File: src/rtl/usb_ctl_pipe0.sv
// EP0 control-pipe sequencer: captures SETUP, hands the request to a handler,
// packetises the descriptor stream into MPS-sized IN packets with replay on retry,
// and runs the status stage or STALL.
module usb_ctl_pipe0 #(
   parameter int MAX_PACKET_SIZE = 64,
   parameter int GNT_WAIT        = 2
) (
   input  logic        clock,
   input  logic        reset_n,
   input  logic        setup_i,
   input  logic        rx_tvalid_i,
   input  logic        rx_tlast_i,
   input  logic [7:0]  rx_tdata_i,
   input  logic        in_token_i,
   input  logic        out_token_i,
   input  logic        hsk_ack_i,
   output logic        tx_tvalid_o,
   input  logic        tx_tready_i,
   output logic        tx_tlast_o,
   output logic        tx_tkeep_o,
   output logic [7:0]  tx_tdata_o,
   output logic        stall_o,
   output logic [3:0]  ctl_xfer_endpoint,
   output logic [7:0]  ctl_xfer_type,
   output logic [7:0]  ctl_xfer_request,
   output logic [15:0] ctl_xfer_value,
   output logic [15:0] ctl_xfer_index,
   output logic [15:0] ctl_xfer_length,
   output logic        ctl_xfer_req_o,
   input  logic        ctl_xfer_gnt_i,
   input  logic        ctl_tvalid_i,
   output logic        ctl_tready_o,
   input  logic        ctl_tlast_i,
   input  logic [7:0]  ctl_tdata_i
);

   localparam int         AW      = $clog2(MAX_PACKET_SIZE);
   localparam logic [6:0] MPS     = 7'(MAX_PACKET_SIZE);
   localparam logic [7:0] GW_LAST = 8'(GNT_WAIT - 1);

   typedef enum logic [3:0] {
      S_IDLE, S_SETUP, S_REQ, S_FILL, S_XMIT, S_WAIT_ACK, S_STATUS_OUT, S_STATUS_IN, S_STALL
   } state_e;

   state_e      state_q, state_d;
   logic        req_q, req_d;
   logic [7:0]  type_q, type_d, request_q, request_d;
   logic [15:0] value_q, value_d, index_q, index_d, length_q, length_d;
   logic [15:0] remaining_q, remaining_d;
   logic [6:0]  pkt_len_q, pkt_len_d;
   logic        desc_end_q, desc_end_d;
   logic [3:0]  cnt_q, cnt_d;
   logic [7:0]  wait_q, wait_d;
   logic        active_q, active_d;
   logic [6:0]  idx_q, idx_d;

   logic [7:0]    buf_mem [MAX_PACKET_SIZE];
   logic          wr_en;
   logic [AW-1:0] wr_addr;
   logic [7:0]    wr_data;
   logic [6:0]    limit;
   logic [15:0]   rem_after;

   // Packet size limit and saturating remaining-length update
   always_comb begin
      limit     = (remaining_q >= 16'(MAX_PACKET_SIZE)) ? MPS : remaining_q[6:0];
      rem_after = (remaining_q > 16'(pkt_len_q)) ? (remaining_q - 16'(pkt_len_q)) : '0;
   end

   // Output decode from registered state
   always_comb begin
      tx_tvalid_o       = active_q;
      tx_tkeep_o        = (pkt_len_q != '0);
      tx_tlast_o        = (pkt_len_q == '0) || (idx_q == pkt_len_q - 7'd1);
      tx_tdata_o        = buf_mem[idx_q[AW-1:0]];
      ctl_tready_o      = (state_q == S_FILL) && !desc_end_q && (pkt_len_q < limit);
      stall_o           = (state_q == S_STALL);
      ctl_xfer_req_o    = req_q;
      ctl_xfer_endpoint = '0;
      ctl_xfer_type     = type_q;
      ctl_xfer_request  = request_q;
      ctl_xfer_value    = value_q;
      ctl_xfer_index    = index_q;
      ctl_xfer_length   = length_q;
   end

   // Next-state logic for the control-transfer sequencer
   always_comb begin
      state_d     = state_q;
      req_d       = req_q;
      type_d      = type_q;
      request_d   = request_q;
      value_d     = value_q;
      index_d     = index_q;
      length_d    = length_q;
      remaining_d = remaining_q;
      pkt_len_d   = pkt_len_q;
      desc_end_d  = desc_end_q;
      cnt_d       = cnt_q;
      wait_d      = wait_q;
      active_d    = active_q;
      idx_d       = idx_q;
      wr_en       = 1'b0;
      wr_addr     = pkt_len_q[AW-1:0];
      wr_data     = ctl_tdata_i;
      if (setup_i) begin
         state_d  = S_SETUP;
         req_d    = 1'b0;
         active_d = 1'b0;
         cnt_d    = '0;
      end else begin
         case (state_q)
            S_SETUP: if (rx_tvalid_i) begin
               if (cnt_q < 4'd8) begin
                  case (cnt_q[2:0])
                     3'd0: type_d          = rx_tdata_i;
                     3'd1: request_d       = rx_tdata_i;
                     3'd2: value_d[7:0]    = rx_tdata_i;
                     3'd3: value_d[15:8]   = rx_tdata_i;
                     3'd4: index_d[7:0]    = rx_tdata_i;
                     3'd5: index_d[15:8]   = rx_tdata_i;
                     3'd6: length_d[7:0]   = rx_tdata_i;
                     default: length_d[15:8] = rx_tdata_i;
                  endcase
               end
               if (cnt_q != 4'hF) cnt_d = cnt_q + 4'd1;
               if (rx_tlast_i) begin
                  if (cnt_q == 4'd7) begin
                     state_d = S_REQ;
                     req_d   = 1'b1;
                     wait_d  = '0;
                  end else begin
                     state_d = S_IDLE;
                  end
               end
            end
            S_REQ: if (ctl_xfer_gnt_i) begin
               remaining_d = length_q;
               pkt_len_d   = '0;
               desc_end_d  = 1'b0;
               if (length_q == '0) state_d = S_STATUS_IN;
               else if (type_q[7]) state_d = S_FILL;
               else begin
                  state_d = S_STALL;
                  req_d   = 1'b0;
               end
            end else if (wait_q >= GW_LAST) begin
               state_d = S_STALL;
               req_d   = 1'b0;
            end else begin
               wait_d = wait_q + 8'd1;
            end
            S_FILL: if (desc_end_q || pkt_len_q >= limit) begin
               state_d = S_XMIT;
            end else if (ctl_tvalid_i) begin
               wr_en     = 1'b1;
               pkt_len_d = pkt_len_q + 7'd1;
               if (ctl_tlast_i) desc_end_d = 1'b1;
               if (ctl_tlast_i || (pkt_len_q + 7'd1 == limit)) state_d = S_XMIT;
            end
            S_XMIT: if (active_q) begin
               if (tx_tready_i) begin
                  if (tx_tlast_o) begin
                     active_d = 1'b0;
                     state_d  = S_WAIT_ACK;
                  end else begin
                     idx_d = idx_q + 7'd1;
                  end
               end
            end else if (in_token_i) begin
               active_d = 1'b1;
               idx_d    = '0;
            end
            S_WAIT_ACK: if (hsk_ack_i) begin
               remaining_d = rem_after;
               if (rem_after == '0 || pkt_len_q < MPS) begin
                  state_d = S_STATUS_OUT;
               end else begin
                  pkt_len_d = '0;
                  state_d   = S_FILL;
               end
            end else if (in_token_i) begin
               // retry: the buffer still holds the unacknowledged packet
               state_d  = S_XMIT;
               active_d = 1'b1;
               idx_d    = '0;
            end
            // Entry here always follows an ACK, so the last data packet is
            // acknowledged and an IN token has nothing to resend.
            S_STATUS_OUT: if (out_token_i) begin
               req_d   = 1'b0;
               state_d = S_IDLE;
            end
            // pkt_len is zero here, so the single beat goes out as a ZLP
            S_STATUS_IN: if (active_q) begin
               if (tx_tready_i) active_d = 1'b0;
            end else if (in_token_i) begin
               active_d = 1'b1;
               idx_d    = '0;
            end else if (hsk_ack_i) begin
               req_d   = 1'b0;
               state_d = S_IDLE;
            end
            S_IDLE, S_STALL: ;
            default: state_d = S_IDLE;
         endcase
      end
   end

   // State and datapath registers
   always_ff @(posedge clock or negedge reset_n) begin
      if (!reset_n) begin
         state_q     <= S_IDLE;
         req_q       <= 1'b0;
         type_q      <= '0;
         request_q   <= '0;
         value_q     <= '0;
         index_q     <= '0;
         length_q    <= '0;
         remaining_q <= '0;
         pkt_len_q   <= '0;
         desc_end_q  <= 1'b0;
         cnt_q       <= '0;
         wait_q      <= '0;
         active_q    <= 1'b0;
         idx_q       <= '0;
      end else begin
         state_q     <= state_d;
         req_q       <= req_d;
         type_q      <= type_d;
         request_q   <= request_d;
         value_q     <= value_d;
         index_q     <= index_d;
         length_q    <= length_d;
         remaining_q <= remaining_d;
         pkt_len_q   <= pkt_len_d;
         desc_end_q  <= desc_end_d;
         cnt_q       <= cnt_d;
         wait_q      <= wait_d;
         active_q    <= active_d;
         idx_q       <= idx_d;
      end
   end

   // Replay buffer write port
   always_ff @(posedge clock) begin
      if (wr_en) buf_mem[wr_addr] <= wr_data;
   end

endmodule

File: config.mk
export PLATFORM = asap7
export DESIGN_NAME = usb_ctl_pipe0
export DESIGN_NICKNAME = d
export VERILOG_FILES = /design/src/rtl/usb_ctl_pipe0.sv
export SDC_FILE = /design/constraint.sdc
export NUM_CORES = 1
export LEC_CHECK = 0
export BUFFER_PORTS_ARGS = -buffer_cell BUFx3_ASAP7_75t_R
export CAP_MARGIN = 20
export CORE_UTILIZATION = 60
export CORNER = TC
export DETAILED_ROUTE_END_ITERATION = 16
export GPL_TIMING_DRIVEN = 0
export PLACE_DENSITY = 0.84
export SLEW_MARGIN = 10
export SYNTH_ARGS = -nofsm -noshare
export SYNTH_HDL_FRONTEND = slang
export SYNTH_SLANG_ARGS = --single-unit
File: constraint.sdc
# times in ps, capacitances in fF
create_clock -name clock -period 550 [get_ports clock]
set_input_delay 55 -clock clock [delete_from_list [all_inputs] [get_ports clock]]
set_output_delay 55 -clock clock [all_outputs]
set_load 1 [all_outputs]
# [Yosys cells after proc, flatten, opt, wreduce, memory -nomap -nowiden]
# Memory sizes are Yosys's and may differ from the RTL's.
# Index checks and enable logic that the tools add are counted.
[totals] memories=1 regBits=113 word_cells=211 ramBits=512
[classes] bitwise_logic=2 add_sub_neg=6 n_mux=84 eq_ne=52 n_reduce_logical=42 magnitude_cmp=7
[memory_table] name="buf_mem" words=64 width=8 rd=1 rd_clocked_by_memory_dff=0 wr=1 line_no="57" source="logic [7:0] buf_mem [MAX_PACKET_SIZE];"
[ops] operator="$mux W4" count=23
[ops] operator="$mux W7" count=12
[ops] operator="$mux W16" count=3
[ops] operator="$ne A3 B3 Y1 const B" count=14
[ops] operator="$pmux W7 S3" count=2
[ops] operator="$mux W8" count=5
[ops] operator="$reduce_and A5 Y1" count=8
[ops] operator="$logic_not A16 Y1" count=2
[ops] operator="$pmux W16 S2" count=1
[ops] operator="$pmux W4 S8" count=1
[ops] operator="$mux W1" count=31
[ops] operator="$ne A2 B2 Y1 const B" count=14
[ops] operator="$eq A4 B3 Y1 const B" count=5
[ops] operator="$ne A4 B4 Y1 const B" count=5
[ops] operator="$ge A16 B7 Y1 const B" count=1
[ops] operator="$gt A16 B7 Y1" count=1
[ops] operator="$pmux W8 S2" count=1
[ops] operator="$sub A16 B7 Y16" count=1
[ops] operator="$add A7 B1 Y7 const B" count=2
[ops] operator="$eq A7 B7 Y1" count=2
[ops] operator="$reduce_and A14 Y1" count=1
[ops] operator="$reduce_and A7 Y1" count=2
[ops] operator="$reduce_and A6 Y1" count=2
[ops] operator="$reduce_bool A2 Y1" count=6
[ops] operator="37 further kinds" count=48

# [Depth between registers and ports, before layout]
# Gate-level depths: netlist of the first run.
[depth] ltp_word=9 ltp_mapped=14 ltp_nobuf=12

# [Worst setup path after synthesis of the first run]
# OpenSTA, ideal clock, no wires.
[synth_path] kind="reg2reg" from="register pkt_len_q[0]" to="register remaining_q[6]" setup_time_ps=26.3 synth_period_minus_slack_ps=423.3 stages_incl_launch_ff=15 arrival_ps=397.0 path_slack_ps=126.7 cell_sequence="DFFASRHQNx1 > BUFx3 > BUFx3 > INVx2 > NAND2x1 > INVx1 > FAx1 > OR2x2 > AO221x1 > AO221x1 > OA211x2 > XNOR2x2 > NAND2x1 > OA22x2 > OAI22x1"
[synth_between] elab_chain_cells=4 word_cells_on_any_way=5
[synth_rtl] element="start: declaration" line_no="50" source="logic [6:0] pkt_len_q, pkt_len_d;"
[synth_rtl] element="start signal: assignment" line_no="236" source="pkt_len_q <= pkt_len_d;"
[synth_rtl] element="$sub A16 B7 Y16 or $gt A16 B7 Y1 (tied branches)" line_no="67" source="rem_after = (remaining_q > 16'(pkt_len_q)) ? (remaining_q - 16'(pkt_len_q)) : '0;"
[synth_rtl] element="$mux W16 *" line_no="67"
[synth_rtl] element="$mux W16 *" line_no="174" source="S_WAIT_ACK: if (hsk_ack_i) begin"
[synth_rtl] element="$pmux W16 S2 *" line_no="112" source="case (state_q)"
[synth_rtl] element="end signal: assignment" line_no="235" source="remaining_q <= remaining_d;"
[synth_rtl] element="end: declaration" line_no="49" source="logic [15:0] remaining_q, remaining_d;"
# Every way passes the cells marked *; elsewhere a longest branch is shown, timed or not. The select of a mux whose other input is x is not followed.
# A chain may end at the register's enable or synchronous reset.

# [Worst setup path after layout of the first run]
[layout_path] from="register idx_q[1]" to="output tx_tdata_o[3]"
[layout_between] elab_chain_cells=1
[layout_rtl] element="start: declaration" line_no="55" source="logic [6:0] idx_q, idx_d;"
[layout_rtl] element="start signal: assignment" line_no="241" source="idx_q <= idx_d;"
[layout_rtl] element="$mem_v2 Z64 W8"
[layout_rtl] element="end: declaration" line_no="21" source="output logic [7:0] tx_tdata_o,"
# Every way passes these cells.

==> flow_summary.html, run 1 <==
<table>
<tr><th>Metric</th><th>Value</th></tr>
<tr><th colspan="2">Worst setup path</th></tr>
<tr><td>Critical Path Source</td><td>idx_q[1]</td></tr>
<tr><td>Type of the setup path with the least slack</td><td>flip-flop to output port</td></tr>
<tr><td>Source of the worst register-to-register timing path</td><td>pkt_len_q[1]</td></tr>
<tr><td>Reg2Reg Capture Point</td><td>idx_q[4]</td></tr>
<tr><td>CP Max Fanout</td><td>10</td></tr>
<tr><td>Worst-case register-to-register setup slack</td><td>73 ps</td></tr>
<tr><td>Required time of the critical path</td><td>495 ps</td></tr>
<tr><td>Capture point of the critical path</td><td>tx_tdata_o[3]</td></tr>
<tr><td>Arr. time, crit path</td><td>490 ps</td></tr>
<tr><td>Kind of start point of the critical path</td><td>flip-flop</td></tr>
<tr><td>Worst r2r path cells</td><td>10</td></tr>
<tr><td>Crit end category</td><td>output port</td></tr>
<tr><th colspan="2">Route</th></tr>
<tr><td>Number of remaining DRC errors</td><td>0</td></tr>
<tr><td>M2 wire length</td><td>4.192 mm</td></tr>
<tr><td>Count of antenna-violating nets left after detailed routing</td><td>0</td></tr>
<tr><td>Total routed wirelength</td><td>12.58 mm</td></tr>
<tr><td>Routed via count</td><td>35060</td></tr>
<tr><td>Routed wirelength normalized by instance count</td><td>3.020 um</td></tr>
<tr><td>Wire length on M3</td><td>5.963 mm</td></tr>
<tr><td>Detail Route M4 WL</td><td>1.978 mm</td></tr>
<tr><td>DRC violation total after the first TritonRoute iteration</td><td>844</td></tr>
<tr><td>Average vias per placed instance</td><td>8.413</td></tr>
<tr><td>Total iterations of the first detailed-routing run</td><td>4</td></tr>
<tr><th colspan="2">Synthesis</th></tr>
<tr><td>Flip-flop and latch count after synthesis</td><td>625</td></tr>
<tr><td>Cell taking the most area after synthesis</td><td>DFFHQNx1_ASAP7_75t_R</td></tr>
<tr><td>Leading post-synthesis cells by instance count</td><td>NAND2x1_ASAP7_75t_R, OA21x2_ASAP7_75t_R, DFFHQNx1_ASAP7_75t_R</td></tr>
<tr><td>Syn Std Cell Area</td><td>475.5 sq um</td></tr>
<tr><td>Synthesized instance count</td><td>3618</td></tr>
<tr><td>Mean instance size in the synthesized netlist</td><td>0.1314 sq um</td></tr>
<tr><td>Synth unique cells</td><td>47</td></tr>
<tr><td>Predominant post-synthesis flop cell</td><td>DFFHQNx1_ASAP7_75t_R</td></tr>
<tr><td>Sequential share of the synthesized area</td><td>0.4040</td></tr>
<tr><td>Top cells by area, synth</td><td>DFFHQNx1_ASAP7_75t_R, OA21x2_ASAP7_75t_R, NAND2x1_ASAP7_75t_R</td></tr>
<tr><td>Top cell type's share of synthesized area</td><td>0.3140</td></tr>
<tr><td>Cell with the most instances after synthesis</td><td>NAND2x1_ASAP7_75t_R</td></tr>
<tr><td>Ys async rst share</td><td>0.1808</td></tr>
<tr><td>Yosys warning total</td><td>1</td></tr>
<tr><th colspan="2">Floorplanning</th></tr>
<tr><td>Floorplan die area</td><td>909.1 sq um</td></tr>
<tr><td>Number of rows created at floorplan</td><td>103</td></tr>
<tr><td>Core outline area</td><td>780.9 sq um</td></tr>
<tr><td>Die outline width</td><td>30.15 um</td></tr>
<tr><td>Count of boundary I/O pins</td><td>110</td></tr>
<tr><td>Starting density of the core</td><td>0.6090</td></tr>
<tr><td>Die H</td><td>30.15 um</td></tr>
<tr><th colspan="2">STA</th></tr>
<tr><td>Min Hold Slack</td><td>6.380 ps</td></tr>
<tr><td>Max-Slew Margin vs Limit</td><td>0.5573</td></tr>
<tr><td>Fin crit share</td><td>0.9903</td></tr>
<tr><td>Final total negative setup slack</td><td>0 ps</td></tr>
<tr><td>Layout Skew</td><td>10.56 ps</td></tr>
<tr><td>Slew Viols, Final</td><td>0</td></tr>
<tr><td>Number of endpoints failing setup at the final stage</td><td>0</td></tr>
<tr><td>Worst-margin pin slew</td><td>141.7 ps</td></tr>
<tr><td>RSZ-0062 raised after global routing</td><td>no</td></tr>
<tr><td>Maximum operating frequency</td><td>1836 MHz</td></tr>
<tr><td>Clock period minus final worst setup slack</td><td>544.6 ps</td></tr>
<tr><td>Final hold violations</td><td>0</td></tr>
<tr><th colspan="2">Global route</th></tr>
<tr><td>Overflow after GRT</td><td>0</td></tr>
<tr><td>Wire length of the first global-routing pass</td><td>18.15 mm</td></tr>
<tr><td>Global router's overall resource usage</td><td>0.1636</td></tr>
<tr><td>Maximum number of pins on one net before global-route repair</td><td>51</td></tr>
<tr><td>Via count of the first global-routing pass</td><td>30410</td></tr>
<tr><th colspan="2">Pwr</th></tr>
<tr><td>Maximum vdd drop</td><td>3.202 mV</td></tr>
<tr><td>Power density relative to cell area</td><td>6070 mW/mm^2</td></tr>
<tr><td>Leak pwr</td><td>542.8 nW</td></tr>
<tr><th colspan="2">Place</th></tr>
<tr><td>Post-DP HPWL</td><td>9.031 mm</td></tr>
<tr><td>Post-placement cell count</td><td>4089</td></tr>
<tr><td>Final RePlAce weighted congestion</td><td>0.6762</td></tr>
<tr><td>Port Buffers</td><td>96</td></tr>
<tr><th colspan="2">Outcome</th></tr>
<tr><td>Status</td><td>finished, final reports clean</td></tr>
<tr><th colspan="2">Clock network</th></tr>
<tr><td>Number of CTS-inserted buffers</td><td>36</td></tr>
<tr><td>Max H-tree Level</td><td>2</td></tr>
<tr><td>CTS tree</td><td>built</td></tr>
<tr><td>Buffer type at the clock tree root</td><td>BUFx8_ASAP7_75t_R</td></tr>
<tr><td>Number of clock sinks seen by CTS</td><td>625</td></tr>
<tr><td>Max Root-Sink Buffers</td><td>3</td></tr>
<tr><td>Clock network latency to the later pin of the worst-skew pair</td><td>96 ps</td></tr>
<tr><td>Clock-pin slew on the worst setup and hold paths</td><td>19 ps</td></tr>
<tr><th colspan="2">Flow run</th></tr>
<tr><td>Max-capacitance violation count</td><td>0</td></tr>
<tr><th colspan="2">Min path</th></tr>
<tr><td>Path class of the lowest-slack min-delay path</td><td>input port to flip-flop</td></tr>
<tr><th colspan="2">Final layout</th></tr>
<tr><td>P&amp;R area growth vs syn</td><td>8.122%</td></tr>
<tr><td>Number of antenna diodes</td><td>0</td></tr>
<tr><td>Core occupancy in the finished layout</td><td>0.6584</td></tr>
<tr><td>Final Instance Count excl. Fillers</td><td>4167</td></tr>
<tr><td>Final net count</td><td>3912</td></tr>
<tr><td>Share of cells above drive strength 1</td><td>0.3845</td></tr>
</table>
cell type report:
| type | instances | area (sq um) |
|---|---|---|
| flip-flops and latches | 625 | 192.1 |
| clock buffers | 54 | 14.24 |
| multi-input cells | 2474 | 239.7 |
| fillers | 4023 | 266.7 |
| inverters | 167 | 7.421 |
| well taps | 258 | 7.523 |
| repair buffers | 113 | 10.28 |
| clock inverters | 10 | 1.239 |
| tie cells | 117 | 5.118 |
| plain buffers | 349 | 36.54 |
cell usage in the layout (no fill, tap or decap), types with 8 or more instances in the layout:
cell type,count
AND5x2_ASAP7_75t_R,8
NAND2x1_ASAP7_75t_R,585
OR2x2_ASAP7_75t_R,11
AO21x2_ASAP7_75t_R,14
AND4x1_ASAP7_75t_R,13
OAI21x1_ASAP7_75t_R,98
AO21x1_ASAP7_75t_R,425
AND3x1_ASAP7_75t_R,48
DFFASRHQNx1_ASAP7_75t_R,113
OR3x1_ASAP7_75t_R,65
BUFx3_ASAP7_75t_R,140
INVx1_ASAP7_75t_R,162
BUFx6f_ASAP7_75t_R,74
TIEHIx1_ASAP7_75t_R,113
OAI22x1_ASAP7_75t_R,8
OA211x2_ASAP7_75t_R,85
BUFx10_ASAP7_75t_R,8
AND2x2_ASAP7_75t_R,245
NOR2x1_ASAP7_75t_R,131
OR4x1_ASAP7_75t_R,62
OR5x1_ASAP7_75t_R,8
BUFx16f_ASAP7_75t_R,33
BUFx4f_ASAP7_75t_R,8
XNOR2x2_ASAP7_75t_R,19
OA21x2_ASAP7_75t_R,575
AND5x1_ASAP7_75t_R,8
AOI21x1_ASAP7_75t_R,9
BUFx2_ASAP7_75t_R,217
AO22x1_ASAP7_75t_R,8
DFFHQNx1_ASAP7_75t_R,512
BUFx12f_ASAP7_75t_R,25
critical path: stages (launching register included):
cell and delay, ps:
DFFASRHQNx1_ASAP7_75t_R 84, INVx2_ASAP7_75t_R 36, BUFx2_ASAP7_75t_R 45, BUFx2_ASAP7_75t_R 55
OAI21x1_ASAP7_75t_R 23, OA211x2_ASAP7_75t_R 44, AO21x1_ASAP7_75t_R 24, OA21x2_ASAP7_75t_R 23
AO21x1_ASAP7_75t_R 23, BUFx3_ASAP7_75t_R 20
stage by stage:
stage | total power (W) | worst slack [ps] | cell area (sq um)
after floorplan | 0.001939 | 126.7 | 480.6
after global placement | 0.002098 | 80.52 | 496.5
after detailed placement | 0.002104 | 81.67 | 497.3
after CTS | 0.003104 | 0.03436 | 513.8
after global routing | 0.003172 | 0.3231 | 514.2
final | 0.003121 | 5.360 | 514.2
registers in the layout, summed over array words and instances, names as in the netlist:
name / count
ctl_xfer_request: 8
ctl_xfer_index: 16
idx_q: 7
buf_mem: 512
tx_tvalid_o: 1
ctl_xfer_length: 16
ctl_xfer_type: 8
desc_end_q: 1
state_q: 4
ctl_xfer_value: 16
ctl_xfer_req_o: 1
remaining_q: 16
wait_q: 8
pkt_len_q: 7
cnt_q: 4
power by group:
group	switching, W	internal, W	total, W
clock network	0.000486	0.000551	0.00104
registers	0.0000611	0.00139	0.00145
logic	0.000330	0.000302	0.000632
total	0.000877	0.00224	0.00312
logic make-up after synthesis:
family	after synthesis	share of synthesized area
adders and majority gates	3	0.0009811
and+or+nand+nor	1187	0.2255
buffers and inverters	517	0.09180
AOI/OAI and AO/OA	1260	0.2694
xor gates and xnor gates	24	0.008094
DFF	625	0.4040
other	2	0.0001840
how the worst min path moves through the flow:
stage	slack [ps]	to	from	cells after the start
CTS	0.8	ctl_xfer_index[7]	rx_tdata_i[7]	3
global route	0.6	ctl_xfer_index[7]	rx_tdata_i[7]	3
finish	6	ctl_xfer_index[7]	rx_tdata_i[7]	3
floorplan	34	cnt_q[0]	reset_n	0
global placement	59	ctl_xfer_value[14]	ctl_xfer_value[14]	1
detailed placement	59	wait_q[7]	wait_q[7]	1
routing by layer:
metal,GRT usage,vias to the layer above,share of wire
M4,0.05134,331,0.16
M6,0,4,0.0012
M5,0.03848,14,0.034
M3,0.3272,2999,0.47
M1,-,12530,-
M2,0.3844,19180,0.33
M7,0,-,0.00087
repair_timing:
action / in CTS / in global routing
resized for setup: 7 / 17
setup endpoints to repair: 8 / 8
endpoints found under the hold margin: 96 / 1
hold buffers: 13 / 1
gates cloned: 0 / 0
setup buffers: 1 / 0
pin swaps: 0 / 0
Note: power is estimated with default switching activity, not from simulation.
==> run 2: changes to the inputs <==
SETUP_SLACK_MARGIN = 20.0   (was unset)
==> run 2 against run 1 <==
Compared with the run above: sequential share of layout area is 0.22 points lower; non-clock buffer count grew 10; via count up 0.56%; sequential cell count stayed put; maximum frequency grew 2.7%; die area did not move; first-iteration DRC count rose by 1.9%; clock-buffer cell count did not move; global-route usage about the same; combinational power rose by 3%; critical path depth rose by 1; wire length increased by 0.76%.
==> flow_summary.html, run 2 (synthesis gave the netlist of run 1 again) <==
<table>
<tr><th>Metric</th><th>Value</th></tr>
<tr><th colspan="2">Outcome</th></tr>
<tr><td>Status</td><td>finished, final reports clean</td></tr>
<tr><th colspan="2">Worst setup path</th></tr>
<tr><td>Crit end category</td><td>output port</td></tr>
<tr><td>Arr. time, crit path</td><td>475 ps (-14 ps)</td></tr>
<tr><td>Type of the setup path with the least slack</td><td>flip-flop to output port</td></tr>
<tr><td>Required time of the critical path</td><td>495 ps (about the same)</td></tr>
<tr><td>CP Max Fanout</td><td>10 (unchanged)</td></tr>
<tr><td>Kind of start point of the critical path</td><td>flip-flop</td></tr>
<tr><th colspan="2">Global route</th></tr>
<tr><td>Global router's overall resource usage</td><td>0.1638 (+0.0001665)</td></tr>
<tr><td>Via count of the first global-routing pass</td><td>30380 (-0.092%)</td></tr>
<tr><td>Global routing usage on M2</td><td>0.3855 (+0.001044)</td></tr>
<tr><td>Maximum number of pins on one net before global-route repair</td><td>51 (unchanged)</td></tr>
<tr><td>M3 Resource Use GR</td><td>0.3284 (+0.001115)</td></tr>
<tr><td>Global route hottest layer</td><td>M2</td></tr>
<tr><td>Overflow after GRT</td><td>0 (unchanged)</td></tr>
<tr><td>Wire length of the first global-routing pass</td><td>18.17 mm (about the same)</td></tr>
<tr><td>GR Util M4</td><td>0.05125 (-0.00008521)</td></tr>
<tr><th colspan="2">Final layout</th></tr>
<tr><td>Max reg flops</td><td>512 (unchanged)</td></tr>
<tr><td>Number of antenna diodes</td><td>0 (unchanged)</td></tr>
<tr><td>Final net count</td><td>3922 (+0.26%)</td></tr>
<tr><td>Core occupancy in the finished layout</td><td>0.6622 (+0.003828)</td></tr>
<tr><td>Commonest non-fill, non-tap cells in the layout</td><td>NAND2x1_ASAP7_75t_R, OA21x2_ASAP7_75t_R, DFFHQNx1_ASAP7_75t_R</td></tr>
<tr><td>Largest reg by FF count</td><td>buf_mem</td></tr>
<tr><td>Multi-input logic area</td><td>239.7 sq um (unchanged)</td></tr>
<tr><td>P&amp;R area growth vs syn</td><td>8.750%</td></tr>
<tr><td>Share of cells above drive strength 1</td><td>0.3866 (+0.002081)</td></tr>
<tr><td>Most frequent standard cell in the layout excluding fill and tap cells</td><td>NAND2x1_ASAP7_75t_R</td></tr>
<tr><td>Storage element area</td><td>192.1 sq um (unchanged)</td></tr>
<tr><td>Number of fill cells in the layout</td><td>4000 (-0.57%)</td></tr>
<tr><th colspan="2">Pwr</th></tr>
<tr><td>Sequential share of power</td><td>0.463 (-0.002)</td></tr>
<tr><td>Leak pwr</td><td>551.6 nW (+1.6%)</td></tr>
<tr><td>Switching power of the nets</td><td>0.0008820 W (+0.56%)</td></tr>
<tr><td>Combinational Power Share</td><td>0.207 (+0.005)</td></tr>
<tr><td>Portion of total power attributed to the clock network</td><td>0.331 (-0.002)</td></tr>
<tr><td>Cell-internal power</td><td>0.002255 W (+0.51%)</td></tr>
<tr><td>Power density relative to cell area</td><td>6066 mW/mm^2 (about the same)</td></tr>
<tr><td>Maximum vdd drop</td><td>3.198 mV (-0.11%)</td></tr>
<tr><td>Net switching fraction of the power</td><td>0.2811 (about the same)</td></tr>
<tr><th colspan="2">STA</th></tr>
<tr><td>Crit path setup slack, layout</td><td>19.75 ps (+14.39 ps)</td></tr>
<tr><td>Final total negative setup slack</td><td>0 ps (unchanged)</td></tr>
<tr><td>Fin crit share</td><td>0.9641 (-0.02617)</td></tr>
<tr><td>Final hold violations</td><td>0 (unchanged)</td></tr>
<tr><td>Number of endpoints failing setup at the final stage</td><td>0 (unchanged)</td></tr>
<tr><td>RSZ-0062 raised after global routing</td><td>yes</td></tr>
<tr><td>Slew Viols, Final</td><td>0 (unchanged)</td></tr>
<tr><td>Worst-margin pin slew</td><td>139.3 ps (-2.334 ps)</td></tr>
<tr><td>Max-Slew Margin vs Limit</td><td>0.5646 (+0.007293)</td></tr>
<tr><td>Maximum operating frequency</td><td>1886 MHz (+2.7%)</td></tr>
<tr><td>Clock period minus final worst setup slack</td><td>530.2 ps (-14.39 ps)</td></tr>
<tr><td>Layout Skew</td><td>10.53 ps (-0.02940 ps)</td></tr>
<tr><th colspan="2">Flow run</th></tr>
<tr><td>Max-capacitance violation count</td><td>0 (unchanged)</td></tr>
<tr><th colspan="2">Floorplanning</th></tr>
<tr><td>Floorplan die area</td><td>909.1 sq um (unchanged)</td></tr>
<tr><td>Die outline width</td><td>30.15 um (unchanged)</td></tr>
<tr><td>Core outline area</td><td>780.9 sq um (unchanged)</td></tr>
<tr><td>Count of boundary I/O pins</td><td>110 (unchanged)</td></tr>
<tr><td>Die H</td><td>30.15 um (unchanged)</td></tr>
<tr><td>Number of rows created at floorplan</td><td>103 (unchanged)</td></tr>
<tr><td>Starting density of the core</td><td>0.6090 (unchanged)</td></tr>
<tr><th colspan="2">Route</th></tr>
<tr><td>M2 wire length</td><td>4.194 mm (about the same)</td></tr>
<tr><td>Number of remaining DRC errors</td><td>0 (unchanged)</td></tr>
<tr><td>Routed wirelength normalized by instance count</td><td>3.036 um (+0.52%)</td></tr>
<tr><td>Count of antenna-violating nets left after detailed routing</td><td>0 (unchanged)</td></tr>
<tr><td>Total routed wirelength</td><td>12.68 mm (+0.76%)</td></tr>
<tr><td>Average vias per placed instance</td><td>8.440 (+0.32%)</td></tr>
<tr><td>Wire length on M3</td><td>6.009 mm (+0.77%)</td></tr>
<tr><td>DRC violation total after the first TritonRoute iteration</td><td>860 (+1.9%)</td></tr>
<tr><td>Detail Route M4 WL</td><td>2.025 mm (+2.4%)</td></tr>
<tr><td>Routed via count</td><td>35250 (+0.56%)</td></tr>
<tr><td>Total iterations of the first detailed-routing run</td><td>4 (unchanged)</td></tr>
<tr><th colspan="2">Place</th></tr>
<tr><td>Pre-CTS worst setup slack</td><td>81.67 ps (unchanged)</td></tr>
<tr><td>Port Buffers</td><td>96 (unchanged)</td></tr>
<tr><td>Final RePlAce weighted congestion</td><td>0.6762 (unchanged)</td></tr>
<tr><td>Post-DP HPWL</td><td>9.031 mm (unchanged)</td></tr>
<tr><th colspan="2">Clock network</th></tr>
<tr><td>Clock network latency to the later pin of the worst-skew pair</td><td>96 ps (about the same)</td></tr>
<tr><td>Max Root-Sink Buffers</td><td>3 (unchanged)</td></tr>
<tr><td>Clock-pin slew on the worst setup and hold paths</td><td>19 ps (about the same)</td></tr>
<tr><td>Number of clock sinks seen by CTS</td><td>625 (unchanged)</td></tr>
<tr><td>Number of CTS-inserted buffers</td><td>36 (unchanged)</td></tr>
<tr><td>CTS tree</td><td>built</td></tr>
<tr><td>Buffer type at the clock tree root</td><td>BUFx8_ASAP7_75t_R</td></tr>
<tr><td>Max H-tree Level</td><td>2 (unchanged)</td></tr>
<tr><th colspan="2">Min path</th></tr>
<tr><td>Path class of the lowest-slack min-delay path</td><td>input port to flip-flop</td></tr>
</table>
## run 2: cell types whose count changed in the layout (fill, tap and decap cells not counted), sizes merged
cell  before  now
BUF      516  526
## run 2: power groups by stage
stage | combinational [W] | sequential, W | clock (W)
after floorplan | 0.000457 | 0.00148 | 0
final | 0.000648 | 0.00145 | 0.00104
after global placement | 0.000608 | 0.00149 | 0
after detailed placement | 0.000614 | 0.00149 | 0
after global routing | 0.000663 | 0.00145 | 0.00107
after CTS | 0.000622 | 0.00145 | 0.00103
## run 2: final cells by class
class | instances | area share
buffer | 350 | 0.07446
inverter | 167 | 0.01441
tie | 117 | 0.009896
sequential | 625 | 0.3715
clock inverter | 10 | 0.002396
multi-input combinational | 2474 | 0.4634
tap | 258 | 0.01455
clock buffer | 54 | 0.02754
timing repair buffer | 122 | 0.02179
## run 2: routing by layer
metal	vias to the layer above	part of all wire
M6	0	0.0014
M5	18	0.034
M2	19140	0.33
M3	3178	0.47
M4	367	0.16
M7	-	0
M1	12550	-
## run 2: repair_timing
item                       CTS  global route
hold endpoints to repair    96             1
setup buffers                1             7
pin swaps                    0             3
gates resized for setup     33            60
hold buffers                13             1
gates cloned                 0             2
setup endpoints to repair    8             8
## run 2: path summary, 6_finish.rpt
kind	cells past startpoint	slack [ps]	to	start
max reg2reg	10	72	idx_q[4]	pkt_len_q[1]
min reg2reg	1	58	wait_q[7]	wait_q[7]
max	10	20	tx_tdata_o[4]	idx_q[1]
max in group asynchronous	4	472	remaining_q[15]	reset_n
min	3	6	ctl_xfer_index[7]	rx_tdata_i[7]
min in group asynchronous	4	8	ctl_xfer_index[13]	reset_n
## run 2: metrics by stage
step / power, W / hold WS, ps / area [sq um] / cells
floorplan: 0.001939 / 33.84 / 480.6 / 3733
global placement: 0.002098 / 58.51 / 496.5 / 4087
detailed placement: 0.002104 / 58.69 / 497.3 / 4089
CTS: 0.003108 / 0.7539 / 514.3 / 4167
global route: 0.003189 / 0.5774 / 517.2 / 4177
finish: 0.003137 / 5.709 / 517.2 / 4177
## run 2: worst max-delay path, cell delays in order, from the launching register on
cell and delay (ps):
DFFASRHQNx1_ASAP7_75t_R 86, INVx2_ASAP7_75t_R 30, BUFx3_ASAP7_75t_R 28, BUFx2_ASAP7_75t_R 36, BUFx2_ASAP7_75t_R 52, AND2x2_ASAP7_75t_R 29, OA21x2_ASAP7_75t_R 25, AOI211x1_ASAP7_75t_R 21
OAI21x1_ASAP7_75t_R 23, NAND2x1_ASAP7_75t_R 17, BUFx3_ASAP7_75t_R 22
